===== src/rtl/seg_pkg.sv =====
// Character codes, segment patterns and scheduler state type shared by the
// 7-segment message scheduler and its decoder.
package seg_pkg;

  typedef logic [3:0] char_code_t;

  localparam char_code_t D0    = 4'd0;
  localparam char_code_t D1    = 4'd1;
  localparam char_code_t D2    = 4'd2;
  localparam char_code_t D3    = 4'd3;
  localparam char_code_t D4    = 4'd4;
  localparam char_code_t D5    = 4'd5;
  localparam char_code_t D6    = 4'd6;
  localparam char_code_t D7    = 4'd7;
  localparam char_code_t D8    = 4'd8;
  localparam char_code_t D9    = 4'd9;
  localparam char_code_t BLANK = 4'd10;
  localparam char_code_t CH_V  = 4'd11;
  localparam char_code_t CH_E  = 4'd12;
  localparam char_code_t CH_R  = 4'd13;
  localparam char_code_t DASH  = 4'd14;
  localparam char_code_t ERR   = 4'd15;

  typedef enum logic {IDLE, PLAY} sched_state_t;

  // Segment patterns: bit7 = dp, bits 6:0 = gfedcba
  localparam logic [7:0] SEG_D0    = 8'h3F;
  localparam logic [7:0] SEG_D1    = 8'h06;
  localparam logic [7:0] SEG_D2    = 8'h5B;
  localparam logic [7:0] SEG_D3    = 8'h4F;
  localparam logic [7:0] SEG_D4    = 8'h66;
  localparam logic [7:0] SEG_D5    = 8'h6D;
  localparam logic [7:0] SEG_D6    = 8'h7D;
  localparam logic [7:0] SEG_D7    = 8'h07;
  localparam logic [7:0] SEG_D8    = 8'h7F;
  localparam logic [7:0] SEG_D9    = 8'h6F;
  localparam logic [7:0] SEG_BLANK = 8'h00;
  localparam logic [7:0] SEG_V     = 8'h3E;
  localparam logic [7:0] SEG_E     = 8'h79;
  localparam logic [7:0] SEG_R     = 8'h50;
  localparam logic [7:0] SEG_DASH  = 8'h40;
  localparam logic [7:0] SEG_ERR   = 8'h80;

  // Character idx of a packed message; idx 0 sits in the top nibble.
  function automatic char_code_t msg_char(input logic [15:0] msg, input logic [1:0] idx);
    case (idx)
      2'd0:    return msg[15:12];
      2'd1:    return msg[11:8];
      2'd2:    return msg[7:4];
      default: return msg[3:0];
    endcase
  endfunction

endpackage


===== src/rtl/seg7_decode.sv =====
// Combinational character-code to 7-segment pattern decoder.
module seg7_decode
  import seg_pkg::*;
(
  input  char_code_t  char_code,
  output logic [7:0]  seg
);

  // NOTE: the default assignment before the case keeps every path driven,
  // so no latch is inferred even if a code is left out of the case.
  always_comb begin
    seg = SEG_ERR;
    case (char_code)
      D0:    seg = SEG_D0;
      D1:    seg = SEG_D1;
      D2:    seg = SEG_D2;
      D3:    seg = SEG_D3;
      D4:    seg = SEG_D4;
      D5:    seg = SEG_D5;
      D6:    seg = SEG_D6;
      D7:    seg = SEG_D7;
      D8:    seg = SEG_D8;
      D9:    seg = SEG_D9;
      BLANK: seg = SEG_BLANK;
      CH_V:  seg = SEG_V;
      CH_E:  seg = SEG_E;
      CH_R:  seg = SEG_R;
      DASH:  seg = SEG_DASH;
      default: seg = SEG_ERR;
    endcase
  end

endmodule


===== src/rtl/seg_msg_scheduler.sv =====
// Round-robin scheduler sharing one 7-segment digit between two 4-character
// message requesters: blank slot, then 4 characters, each held DWELL_CYCLES.
module seg_msg_scheduler
  import seg_pkg::*;
#(
  parameter int DWELL_CYCLES = 1000,
  parameter int CW           = $clog2(DWELL_CYCLES + 1)
) (
  input  logic        clk,
  input  logic        rst_n,
  input  logic [1:0]  req,
  input  logic [15:0] msg0,
  input  logic [15:0] msg1,
  output logic [1:0]  gnt,
  output logic        busy,
  output logic        msg_done,
  output char_code_t  char_code,
  output logic [7:0]  seg
);

  localparam logic [CW-1:0] RELOAD = CW'(DWELL_CYCLES - 1);

  sched_state_t  state;
  logic [2:0]    slot;
  logic [CW-1:0] cnt;
  logic [15:0]   snap;
  logic          last_served;

  logic          winner;
  logic          start;
  logic          abort_msg;
  logic          advance;
  logic          finish;
  char_code_t    char_next;
  logic [7:0]    seg_next;

  // Slot events are decoded once and shared by the FSM and the display path
  // so seg can be registered from the same next-code as char_code.
  always_comb begin
    winner    = (req == 2'b11) ? ~last_served : req[1];
    start     = (state == IDLE) && (req != 2'b00);
    abort_msg = (state == PLAY) && !req[gnt[1]];
    advance   = (state == PLAY) && !abort_msg && (cnt == '0) && (slot != 3'd4);
    finish    = (state == PLAY) && !abort_msg && (cnt == '0) && (slot == 3'd4);

    char_next = char_code;
    if (start)
      char_next = BLANK;
    else if ((state == IDLE) || abort_msg || finish)
      char_next = DASH;
    else if (advance)
      char_next = msg_char(snap, slot[1:0]);
  end

  seg7_decode u_decode (
    .char_code (char_next),
    .seg       (seg_next)
  );

  // NOTE: sequential state uses non-blocking assignments only, so every
  // register samples the pre-edge values regardless of statement order.
  always_ff @(posedge clk) begin
    if (!rst_n) begin
      // NOTE: snap is deliberately not reset; it is only read after a grant loads it.
      state       <= IDLE;
      gnt         <= 2'b00;
      busy        <= 1'b0;
      msg_done    <= 1'b0;
      char_code   <= DASH;
      seg         <= SEG_DASH;
      last_served <= 1'b1;
      cnt         <= '0;
      slot        <= 3'd0;
    end else begin
      char_code <= char_next;
      seg       <= seg_next;
      msg_done  <= 1'b0;
      case (state)
        IDLE: begin
          if (start) begin
            state       <= PLAY;
            gnt         <= winner ? 2'b10 : 2'b01;
            busy        <= 1'b1;
            snap        <= winner ? msg1 : msg0;
            slot        <= 3'd0;
            cnt         <= RELOAD;
            last_served <= winner;
          end
        end
        PLAY: begin
          if (abort_msg || finish) begin
            state    <= IDLE;
            gnt      <= 2'b00;
            busy     <= 1'b0;
            msg_done <= finish;
          end else if (advance) begin
            slot <= slot + 3'd1;
            cnt  <= RELOAD;
          end else begin
            cnt <= cnt - 1'b1;
          end
        end
        default: state <= IDLE;
      endcase
    end
  end

endmodule


===== config.mk =====
export PLATFORM = asap7
export DESIGN_NAME = seg_msg_scheduler
export DESIGN_NICKNAME = d
export VERILOG_FILES = /design/src/rtl/seg_pkg.sv /design/src/rtl/seg7_decode.sv /design/src/rtl/seg_msg_scheduler.sv
export SDC_FILE = /design/constraint.sdc
export NUM_CORES = 1
export LEC_CHECK = 0
export ABC_CLOCK_PERIOD_IN_PS = 380
export BUFFER_PORTS_ARGS = -buffer_cell BUFx4_ASAP7_75t_R
export CORE_MARGIN = 1
export CORE_UTILIZATION = 57
export CORNER = BC
export CTS_CLUSTER_DIAMETER = 5
export DETAILED_ROUTE_END_ITERATION = 8
export GPL_ROUTABILITY_DRIVEN = 0
export PLACE_DENSITY_LB_ADDON = 0.3
export SETUP_SLACK_MARGIN = 50.0
export SLEW_MARGIN = 20
export SYNTH_ARGS = -nofsm -noshare
export SYNTH_HDL_FRONTEND = slang
export SYNTH_HIERARCHICAL = 1
export SYNTH_MINIMUM_KEEP_SIZE = 0
export SYNTH_SLANG_ARGS = --single-unit

===== constraint.sdc =====
# times in ps, capacitances in fF
create_clock -name clk -period 380 [get_ports clk]
set_clock_uncertainty 20 [all_clocks]
set_input_delay 19 -clock clk [delete_from_list [all_inputs] [get_ports clk]]
set_output_delay 19 -clock clk [all_outputs]
set_load 0.5 [all_outputs]

==> results of run 1 <==
[cell usage after synthesis (all sizes together)]
| cell | n | area share [%] |
|---|---|---|
| NAND2 | 34 | 7.3 |
| XNOR2 | 2 | 0.79 |
| OA21 | 13 | 3.3 |
| NOR2 | 8 | 1.7 |
| OR2 | 3 | 0.64 |
| AO31 | 2 | 1.1 |
| AND3 | 14 | 3.0 |
| OA211 | 32 | 9.2 |
| AOI21 | 22 | 6.3 |
| AO32 | 2 | 0.57 |
| NOR3 | 2 | 1.1 |
| AO21 | 10 | 2.1 |
| DFFHQN | 47 | 34 |
| INV | 57 | 6.3 |
| AND5 | 4 | 2.0 |
| AND4 | 7 | 1.9 |
| AND2 | 15 | 3.4 |
| OR4 | 3 | 0.75 |
| OA31 | 1 | 0.54 |
| BUF | 23 | 5.6 |
| OR3 | 16 | 4.1 |
| NAND3 | 1 | 0.39 |
| AOI211 | 3 | 1.3 |
| XOR2 | 1 | 0.39 |
| OAI21 | 9 | 2.6 |
[metrics by stage]
| step | cells | area [µm²] | hold WS, ps | total power, mW | utilization [%] |
|---|---|---|---|---|---|
| after floorplan | 331 | 40.7 | 14.0 | 0.334 | - |
| after CTS | 488 | 50.6 | 0.0238 | 0.467 | 71.7 |
| final | 492 | 50.9 | 0.340 | 0.469 | 72.2 |
| after global placement | 423 | 45.6 | 15.0 | 0.352 | 64.7 |
| after detailed placement | 423 | 45.6 | 15.3 | 0.354 | 64.7 |
| after global routing | 492 | 50.9 | 0.294 | 0.482 | 72.2 |
[routing by layer]
metal / routed length, µm / global-route usage, % / part of all wire [%]
M7: 0 / 0 / 0
M4: 62 / 2.87 / 8.1
M6: 0 / 0 / 0
M5: 19 / 2.41 / 2.5
M3: 411 / 19.7 / 54
M2: 270 / 17.7 / 35
[worst max-delay path: cells and delay by family, from the launching register on]
family	cells	cell delay, ps
AND/OR/NAND/NOR	4	112
flip-flops	1	55
AO/OA/AOI/OAI	4	117
[final cells by class]
cell class | instances | area [µm²]
Fill cell | 346 | 19.6
Clock buffer | 7 | 0.714
Clock inverter | 1 | 0.0729
Tap cell | 62 | 1.81
Timing Repair Buffer | 114 | 9.83
Multi-Input combinational cell | 204 | 22.2
Sequential cell | 47 | 13.7
Inverter | 57 | 2.55
[repair_timing]
action,4_1_cts,5_1_grt
endpoints found under the hold margin,37,4
resized for setup,0,3
setup endpoints to repair,0,6
hold buffers,57,4
[registers in the layout, summed over array words and instances (netlist names)]
| name | count |
|---|---|
| cnt | 10 |
| char_code | 4 |
| slot | 3 |
| last_served | 1 |
| seg | 8 |
| gnt | 2 |
| state | 1 |
| msg_done | 1 |
| busy | 1 |
| snap | 16 |
[cells by family (layout without fill, tap and decap cells)]
kind of cell	Yosys count	in the layout
AO/OA/AOI/OAI	94	94
XOR/XNOR	3	3
buffers and inverters	80	179
flip-flops	47	47
AND/OR/NAND/NOR	107	107
[report_power, final]
part	internal, mW	switching (mW)	leakage (nW)	total (mW)
Combinational	0.0691	0.0597	25.2	0.129
Clock	0.0438	0.0618	0.582	0.106
Sequential	0.215	0.0198	7.23	0.235
[layout by cell type (no fill, tap or decap), drive strengths merged]
master  netlist  layout
OR4           3       3
AO21         10      10
AOI211        3       3
OAI21         9       9
NOR3          2       2
AOI21        22      22
OA21         13      13
AND3         14      14
OR2           3       3
NAND3         1       1
OA211        32      32
XNOR2         2       2
AO31          2       2
DFFHQN       47      47
BUF          23     121
INV          57      58
NOR2          8       8
XOR2          1       1
AND4          7       7
AND5          4       4
AND2         15      15
OA31          1       1
AO32          2       2
NAND2        34      34
OR3          16      16
[final timing paths]
check                             start       to  slack (ps)  depth (start not counted)
worst max-delay path             cnt[5]   seg[0]          62                          8
worst min-delay path            msg1[2]  snap[2]         0.3                          5
worst max register to register   cnt[5]   seg[0]          62                          8
worst min register to register  snap[6]  snap[6]          17                          1
==> out/metrics.csv, run 1 <==
stage,metric,value,unit
run_status,outcome,finished clean,
cts,number of buffers inserted by post-CTS setup repair,0,
logic_synthesis,net count after synthesis,367,
floorplanning,die width,10.5,µm
floorplanning,starting density of the core,57.8,%
timing,final period utilization,83.6,%
logic_synthesis,share of the yosys chip area belonging to registers,33.6,%
worst_setup_path,Worst setup EP type,flip-flop,
floorplanning,Core ar.,70.5,µm²
worst_setup_path,arrival time worst endpoint,332,ps
cts,clock buffer count from CTS,5,
logic_synthesis,number of standard cells after synthesis,331,
logic_synthesis,synthesized-area fraction occupied by adder cells,0,%
logic_synthesis,synthesis-stage register bit count,47,
floorplanning,number of top-level pins,52,
timing,Slew Limit Headroom,59.7,%
floorplanning,FP Rows,31,
power,pwr/cell area,9220,mW/mm²
route,number of remaining DRC errors,0,
timing,Setup-failing EPs final,0,
worst_hold_path,worst min path class,primary input to flip-flop,
logic_synthesis,average size of a mapped cell,0.123,µm²
timing,Final WS setup,62.3,ps
placement,placed wire-length estimate after detailed placement,500,µm
route,initial drt markers,75,
worst_setup_path,Critical Path Fanout Max,12,
route,ANT nets after route,0,
timing,final critical-path required period,318,ps
timing,unrepaired setup endpoints after global routing,no,
global_routing,overall fraction of global-route tracks in use,8.86,%
logic_synthesis,xor-xnor portion of the synthesized cell area,1.18,%
route,vias after detailed routing,3150,
cts,CTS tree,built,
flow_run,reported max-cap violation count,0,
power,VDD IR max,2610,µV
cts,count of H-tree levels built during CTS,2,
cts,cell at the root of the clock tree,BUFx2_ASAP7_75t_R,
worst_setup_path,worst setup path class,flip-flop to flip-flop,
final_layout,Area growth syn-to-layout,25.0,%
global_routing,first-pass GRT wire length,1280,µm
logic_synthesis,Yosys warning total,33,
cts,number of buffers on the longest clock path,2,
logic_synthesis,largest family of logic cells by synthesized area,compound AO/OA/AOI/OAI gates,
final_layout,Ant. Diodes,0,
worst_setup_path,startpoint type of the worst setup path,flip-flop,
floorplanning,vertical die dimension,10.5,µm
cts,clock transition at the register clock pins on the worst setup and hold paths after CTS,32,ps
route,per-cell via count in the routed design,6.40,
worst_setup_path,"Cell Chain, Critical Path",AND4x2 -> AND5x2 -> OA31x2 -> AO21x1 -> NOR2x1 -> AO32x1 -> AOI211x1 -> AND2x2,
timing,transition time at the pin with the least slew margin,129,ps
logic_synthesis,simple-gate area share of the yosys netlist,26.3,%
final_layout,share of final-layout standard cells stronger than drive strength 1,49.1,%
route,detailed-router iteration count before antenna repair,4,
timing,final setup TNS,0,ps
route,average wire length per cell after detail routing,1.55,µm
global_routing,vias in the first global route,3013,
floorplanning,DIE AREA,109,µm²
cts,total clock sinks,47,
logic_synthesis,post-synthesis cell type count,35,
global_routing,largest net degree at the start of global routing,35,
timing,fmax,3150,MHz
worst_setup_path,maximum cell stage delay along the critical path,55,ps
logic_synthesis,synthesized area,40.7,µm²
final_layout,# nets final,465,
worst_setup_path,data required time at the worst endpoint,394,ps
timing,Max Slew Vio Count,0,
placement,worst slack at placement,49.7,ps
route,post-detailed-routing wire length,764,µm
logic_synthesis,Compound-Gate Fraction of Synth Area,27.0,%
global_routing,residual overflow from global routing,0,
power,static leakage,33.0,nW
cts,clock latency on the worst-skew pair,42,ps
worst_setup_path,cell with the biggest individual delay on the critical path,DFFHQNx1_ASAP7_75t_R,
placement,number of port buffers,51,
timing,Final Hold Vio Count,0,
Power figures use the tool's default switching activity.
==> run 2, diff against run 1 <==
ABC_AREA = 1   (was not set)
ABC_CLOCK_PERIOD_IN_PS = 270   (was 380)
CORE_UTILIZATION = 51   (was 57)
clock period = 270 ps   (was 380 ps; I/O delays follow)
==> run 2 against run 1 <==
Effect of this change: final cell count rose by 14%; sequential power rose by 36%; critical endpoint is now seg[5]; power rose by 66%; register-to-register slack got worse by 62 ps; hold slack improved by 0.86 ps; first-iteration DRC count fell by 41%; core utilization rose by 5.4 points; clock power rose by 83%; non-clock buffer count rose by 56; routed wire length rose by 14%; largest power group unchanged.
==> out/metrics.csv, run 2 <==
stage,metric,value,unit
cts,count of H-tree levels built during CTS,2,
logic_synthesis,share of the yosys chip area belonging to registers,34.7,%
logic_synthesis,most frequent cells after synthesis,"INVx1_ASAP7_75t_R, AO21x1_ASAP7_75t_R, DFFHQNx1_ASAP7_75t_R",
floorplanning,die width,10.8,µm
power,static leakage,40.8,nW
worst_setup_path,setup slack of the most critical reg-to-reg path,0.5,ps
timing,Slew Limit Headroom,72.5,%
final_layout,post-route cell area,58.6,µm²
timing,Final WS setup,0.466,ps
logic_synthesis,post-synthesis cell type count,32,
timing,fmax,3710,MHz
cts,clock transition at the register clock pins on the worst setup and hold paths after CTS,34,ps
worst_setup_path,most prevalent standard cell on the critical path,OAI21x1_ASAP7_75t_R,
final_layout,Largest Register,snap,
final_layout,Area growth syn-to-layout,48.3,%
logic_synthesis,leading post-synthesis cells by cell area,"DFFHQNx1_ASAP7_75t_R, AO21x1_ASAP7_75t_R, NAND2x1_ASAP7_75t_R",
worst_hold_path,worst min path class,primary input to flip-flop,
worst_setup_path,cell with the biggest individual delay on the critical path,DFFHQNx1_ASAP7_75t_R,
worst_hold_path,hold path start,msg1[11],
power,VDD IR max,3500,µV
worst_setup_path,depth of the worst register-to-register path,14,
route,wire length the detailed router placed on M2,285,µm
global_routing,first-pass GRT wire length,1320,µm
final_layout,share of final-layout standard cells stronger than drive strength 1,53.1,%
worst_setup_path,FF-to-FF End,seg[5],
global_routing,vias in the first global route,3052,
floorplanning,Core ar.,75.6,µm²
worst_setup_path,Critical Path Fanout Max,7,
final_layout,registers with the most flip-flops,"snap (16), cnt (10), seg (8)",
floorplanning,vertical die dimension,10.8,µm
timing,final setup TNS,0,ps
route,per-cell via count in the routed design,5.78,
final_layout,post-route core utilization,77.6,%
placement,worst slack at placement,-8.19,ps
worst_setup_path,"Cell Chain, Critical Path",BUFx3 -> OAI21x1 -> NAND2x2 -> NOR2x2 -> NAND2x2 -> AOI21x1 -> OAI21x1 -> NAND2x1 -> BUFx6f -> INVx6 -> AOI21x1 -> NOR2x1 -> OAI21x1 -> AND2x2,
logic_synthesis,average size of a mapped cell,0.121,µm²
timing,Final Hold Vio Count,0,
worst_hold_path,terminating pin of the worst hold path,snap[11],
worst_setup_path,data required time at the worst endpoint,286,ps
route,routed length on M4,73,µm
worst_setup_path,startpoint type of the worst setup path,flip-flop,
placement,Cell Count Post-Placement,461,
logic_synthesis,cell with the most instances after synthesis,INVx1_ASAP7_75t_R,
logic_synthesis,Yosys warning total,33,
cts,clock buffer count from CTS,5,
floorplanning,FP Rows,32,
timing,final critical-path required period,270,ps
route,average wire length per cell after detail routing,1.56,µm
floorplanning,number of top-level pins,52,
cts,cell at the root of the clock tree,BUFx2_ASAP7_75t_R,
route,M3 wire len,478,µm
timing,Setup-failing EPs final,0,
logic_synthesis,share of the synthesized area in the top cell type,34.7,%
final_layout,# nets final,530,
logic_synthesis,net count after synthesis,364,
logic_synthesis,synthesized-area fraction occupied by adder cells,0,%
timing,unrepaired setup endpoints after global routing,yes,
logic_synthesis,async set or reset register ratio after synthesis,0,%
worst_setup_path,arrival time worst endpoint,285,ps
route,number of remaining DRC errors,0,
logic_synthesis,Compound-Gate Fraction of Synth Area,26.9,%
logic_synthesis,primary flip-flop cell chosen by synthesis mapping,DFFHQNx1_ASAP7_75t_R,
final_layout,number of flip-flops in the largest register,16,
placement,placed wire-length estimate after detailed placement,534,µm
global_routing,residual overflow from global routing,0,
worst_hold_path,count of cells along the worst hold path,5,
logic_synthesis,synthesis-stage register bit count,47,
final_layout,Ant. Diodes,0,
final_layout,most used cells in the layout excluding fill and tap cells,"BUFx2_ASAP7_75t_R, BUFx4_ASAP7_75t_R, INVx1_ASAP7_75t_R",
logic_synthesis,largest family of logic cells by synthesized area,compound AO/OA/AOI/OAI gates,
run_status,outcome,finished clean,
worst_setup_path,worst setup path class,flip-flop to flip-flop,
floorplanning,DIE AREA,117,µm²
cts,number of buffers on the longest clock path,2,
placement,Placement Cell Area,48.7,µm²
timing,final period utilization,99.8,%
cts,clock latency on the worst-skew pair,43,ps
logic_synthesis,simple-gate area share of the yosys netlist,25.8,%
logic_synthesis,number of standard cells after synthesis,328,
power,post-layout power,0.779,mW
power,pwr/cell area,13300,mW/mm²
worst_setup_path,Worst setup EP type,flip-flop,
placement,number of port buffers,51,
worst_setup_path,worst flop-to-flop path startpoint,gnt[1],
route,vias after detailed routing,3233,
flow_run,reported max-cap violation count,0,
logic_synthesis,post-synthesis cell type with the largest combined area,DFFHQNx1_ASAP7_75t_R,
worst_setup_path,maximum cell stage delay along the critical path,47,ps
floorplanning,starting density of the core,52.3,%
timing,final hold slack,1.20,ps
final_layout,Post-Layout Cell Count,559,
logic_synthesis,synthesized area,39.5,µm²
route,ANT nets after route,0,
timing,transition time at the pin with the least slew margin,88.1,ps
route,initial drt markers,44,
cts,CTS tree,built,
global_routing,largest net degree at the start of global routing,20,
timing,Max Slew Vio Count,0,
logic_synthesis,xor-xnor portion of the synthesized cell area,2.84,%
global_routing,overall fraction of global-route tracks in use,8.78,%
route,detailed-router iteration count before antenna repair,4,
route,post-detailed-routing wire length,873,µm
final_layout,"most common cell after layout, fill and taps aside",BUFx2_ASAP7_75t_R,
cts,total clock sinks,47,
run 2: cell count changes after synthesis, sizes merged, moves of 4 or more:
cell	delta
OR3	-15
OA21	+6
OA211	-32
AO21	+39
XOR2	+5
AND3	-11
BUF	-11
AOI22	+4
NOR2	+25
NOR3	+4
AND4	-7
AND5	-4
AOI21	-5
run 2: cell type report:
cell class | count | area [µm²]
Inverter | 58 | 2.78
Timing Repair inverter | 1 | 0.0583
Multi-Input combinational cell | 211 | 23.0
Timing Repair Buffer | 170 | 16.1
Fill cell | 334 | 17.0
Sequential cell | 47 | 13.7
Tap cell | 64 | 1.87
Clock buffer | 8 | 1.11
run 2: worst max-delay path, delay by kind of cell (launching register included):
family | cells | cell delay [ps]
and+or+nand+nor | 6 | 82
buffers and inverters | 3 | 41
DFF | 1 | 47
AOI/OAI and AO/OA | 5 | 68
run 2: cells by family after synthesis:
logic type	count (synthesis)
AO/OA/AOI/OAI	104
buffers and inverters	70
XOR/XNOR	7
flip-flops	47
AND/OR/NAND/NOR	100
run 2: metal layers:
metal / vias to the layer above / share of wire [%] / GRT usage (%)
M6: 0 / 0 / 0
M1: 1368 / - / -
M4: 34 / 8.4 / 2.99
M7: - / 0 / 0
M2: 1676 / 33 / 17.7
M5: 0 / 4.0 / 3.07
M3: 155 / 55 / 18.8
run 2: what timing repair did:
| item | 4_1_cts | 5_1_grt |
|---|---|---|
| gates cloned | 1 | 1 |
| pin swaps | 24 | 35 |
| setup endpoints to repair | 15 | 28 |
| resized for setup | 13 | 23 |
| hold endpoints to repair | 30 | 1 |
| hold buffers | 53 | 2 |
| setup buffers | 16 | 17 |
run 2: worst max-delay path by stage:
stage                      start  endpoint  slack, ps  cells after the start
final                     gnt[1]    seg[5]        0.5                     14
after global routing      cnt[1]    seg[1]         -7                     12
after CTS                 cnt[1]    seg[0]          6                     14
after detailed placement  cnt[7]    seg[0]         -8                     14
after global placement    cnt[7]    seg[0]         -3                     14
after floorplan           cnt[4]    seg[0]        -10                     12
run 2: power by group:
part / switching, mW / leakage, nW / internal, mW
Clock: 0.0897 / 0.946 / 0.105
Sequential: 0.0165 / 7.21 / 0.303
Combinational: 0.121 / 32.7 / 0.144
==> run 3, diff against run 2 <==
SYNTH_HIERARCHICAL = not set   (was 1)
SYNTH_MINIMUM_KEEP_SIZE = not set   (was 0)
==> run 3 against run 2 <==
Effect of this change: combinational power decreased by 7.5%; final cell count is 2.1% lower; non-clock buffer count fell by 13; largest power group unchanged; highest routed layer unchanged.
==> out/metrics.csv, run 3 <==
stage,metric,value,unit
worst_setup_path,startpoint type of the worst setup path,flip-flop,
route,number of remaining DRC errors,0,
placement,placed wire-length estimate after detailed placement,552,µm
power,Sequential Power Share,45.4,%
worst_setup_path,cell family with most CP delay,simple AND/OR/NAND/NOR gates,
final_layout,Ant. Diodes,0,
logic_synthesis,most frequent cells after synthesis,"INVx1_ASAP7_75t_R, DFFHQNx1_ASAP7_75t_R, AO21x1_ASAP7_75t_R",
final_layout,# nets final,518,
logic_synthesis,number of standard cells after synthesis,327,
cts,clock latency on the worst-skew pair,42,ps
floorplanning,Core ar.,75.6,µm²
logic_synthesis,primary flip-flop cell chosen by synthesis mapping,DFFHQNx1_ASAP7_75t_R,
final_layout,most used cells in the layout excluding fill and tap cells,"BUFx2_ASAP7_75t_R, INVx1_ASAP7_75t_R, BUFx4_ASAP7_75t_R",
global_routing,vias in the first global route,3236,
worst_setup_path,arrival time worst endpoint,267,ps
final_layout,number of flip-flops in the largest register,16,
placement,Placement Cell Area,47.0,µm²
timing,transition time at the pin with the least slew margin,85.1,ps
run_status,outcome,finished clean,
cts,CTS tree,built,
logic_synthesis,synthesized area,39.3,µm²
worst_setup_path,Worst setup EP type,flip-flop,
timing,unrepaired setup endpoints after global routing,yes,
worst_setup_path,cell with the biggest individual delay on the critical path,DFFHQNx1_ASAP7_75t_R,
final_layout,"most common cell after layout, fill and taps aside",BUFx2_ASAP7_75t_R,
logic_synthesis,Yosys warning total,1,
timing,final setup TNS,0,ps
worst_setup_path,Critical Path Fanout Max,7,
power,static leakage,38.4,nW
power,net switching share of the total power,30.3,%
power,part of the power in the clock network,20.2,%
power,post-layout power,0.711,mW
timing,Final Hold Vio Count,0,
timing,fmax,3950,MHz
power,Internal,0.496,mW
worst_setup_path,depth of the worst register-to-register path,10,
power,pwr/cell area,12500,mW/mm²
power,NetSw,0.215,mW
timing,final period utilization,93.8,%
final_layout,registers with the most flip-flops,"snap (16), cnt (10), seg (8)",
cts,clock buffer count from CTS,5,
floorplanning,vertical die dimension,10.8,µm
global_routing,first-pass GRT wire length,1380,µm
worst_setup_path,"Cell Chain, Critical Path",NAND2x2 -> NOR2x2 -> NAND3x1 -> NOR2x2 -> NAND3x1 -> AOI21x1 -> NAND2x1 -> AND2x4 -> OAI21x1 -> NAND2x2,
logic_synthesis,leading post-synthesis cells by cell area,"DFFHQNx1_ASAP7_75t_R, AO21x1_ASAP7_75t_R, OA21x2_ASAP7_75t_R",
worst_hold_path,count of cells along the worst hold path,5,
floorplanning,die width,10.8,µm
timing,Setup-failing EPs final,0,
final_layout,post-route core utilization,75.0,%
global_routing,residual overflow from global routing,0,
placement,worst slack at placement,3.22,ps
cts,cell at the root of the clock tree,BUFx2_ASAP7_75t_R,
power,share of power burned in combinational logic,34.4,%
placement,number of port buffers,51,
floorplanning,number of top-level pins,52,
route,average wire length per cell after detail routing,1.58,µm
global_routing,overall fraction of global-route tracks in use,9.29,%
worst_setup_path,maximum cell stage delay along the critical path,48,ps
floorplanning,starting density of the core,51.9,%
timing,final critical-path required period,253,ps
logic_synthesis,cell with the most instances after synthesis,INVx1_ASAP7_75t_R,
final_layout,Filler Cells Inserted,356,
route,per-cell via count in the routed design,6.19,
worst_setup_path,data required time at the worst endpoint,284,ps
logic_synthesis,post-synthesis cell type with the largest combined area,DFFHQNx1_ASAP7_75t_R,
flow_run,reported max-cap violation count,0,
final_layout,Area growth syn-to-layout,44.4,%
route,vias after detailed routing,3384,
route,initial drt markers,54,
logic_synthesis,share of the synthesized area in the top cell type,34.9,%
worst_hold_path,worst min path class,primary input to flip-flop,
route,detailed-router iteration count before antenna repair,4,
timing,Slew Limit Headroom,73.4,%
worst_setup_path,worst setup path class,flip-flop to flip-flop,
cts,number of buffers on the longest clock path,2,
logic_synthesis,net count after synthesis,363,
final_layout,Largest Register,snap,
cts,clock transition at the register clock pins on the worst setup and hold paths after CTS,32,ps
floorplanning,DIE AREA,116,µm²
logic_synthesis,synthesis-stage register bit count,47,
logic_synthesis,post-synthesis cell type count,29,
logic_synthesis,share of the yosys chip area belonging to registers,34.9,%
floorplanning,FP Rows,32,
power,VDD IR max,3640,µV
worst_setup_path,Crit. path cell count,10,
timing,Final WS setup,16.7,ps
timing,Max Slew Vio Count,0,
logic_synthesis,async set or reset register ratio after synthesis,0,%
route,post-detailed-routing wire length,866,µm
global_routing,largest net degree at the start of global routing,19,
cts,count of H-tree levels built during CTS,2,
worst_setup_path,Worst Path Buf+Inv,0,
final_layout,share of final-layout standard cells stronger than drive strength 1,51.6,%
logic_synthesis,average size of a mapped cell,0.120,µm²
cts,total clock sinks,47,
route,ANT nets after route,0,
final_layout,post-route cell area,56.7,µm²
==> run 3: cell types whose count changed after synthesis, sizes merged, moves of 4 or more <==
cell / delta
OA21: +9
NOR3: -6
AO21: -5
AOI21: +5
AOI22: -4
NAND3: +4
XOR2: -4
==> run 3: metrics by stage <==
step | instances | hold WS, ps
after global routing | 547 | 0.223
after global placement | 446 | 18.1
after CTS | 530 | 2.05
final | 547 | 1.37
after floorplan | 327 | 7.73
after detailed placement | 446 | 18.6
==> run 3: cell families after synthesis <==
kind of cell	share of synthesized area, %
compound gates	30.9
flops	34.9
simple gates	24.1
xor+xnor	1.26
buf+inv	8.84
==> run 3: worst min-delay path, cell delays in order <==
cell and delay [ps]:
BUFx4_ASAP7_75t_R 15, AO21x1_ASAP7_75t_R 14, AO21x1_ASAP7_75t_R 12, BUFx2_ASAP7_75t_R 12
OA21x2_ASAP7_75t_R 11
==> run 3: final cells by class <==
class / instances / area, µm² / area share [%]
sequential: 47 / 13.7 / 24.3
clock buffer: 8 / 0.744 / 1.31
inverter: 61 / 2.86 / 5.04
multi-input combinational: 210 / 23.2 / 40.8
tap: 64 / 1.87 / 3.29
timing repair buffer: 157 / 14.3 / 25.3
==> run 3: repair_timing <==
action | CTS | global route
gates resized for setup | 17 | 9
hold buffers | 51 | 0
setup endpoints to repair | 25 | 28
pin swaps | 27 | 23
gates cloned | 0 | 0
hold endpoints to repair | 35 | 0
setup buffers | 25 | 17
==> run 3: final timing paths <==
check / startpoint / end / slack (ps)
setup / recovery: cnt[0] / seg[0] / 17
hold / removal: msg0[2] / snap[2] / 1
setup reg to reg: cnt[0] / seg[0] / 17
hold reg to reg: last_served / last_served / 27
==> run 3: metal layers <==
metal  global-route usage, %  wire, µm  vias to the layer above
M6                         0         0                        0
M1                         -         -                     1361
M4                      2.98        83                       40
M3                      21.0       464                      182
M5                      2.53        33                        0
M7                         0         0                        -
M2                      18.2       284                     1801
==> run 3: power by group through the flow <==
stage	logic (mW)	clock network, mW	registers [mW]
after floorplan	0.150	0	0.333
after global placement	0.190	0	0.333
after detailed placement	0.192	0	0.333
after CTS	0.232	0.145	0.323
after global routing	0.255	0.151	0.324
final	0.245	0.144	0.323
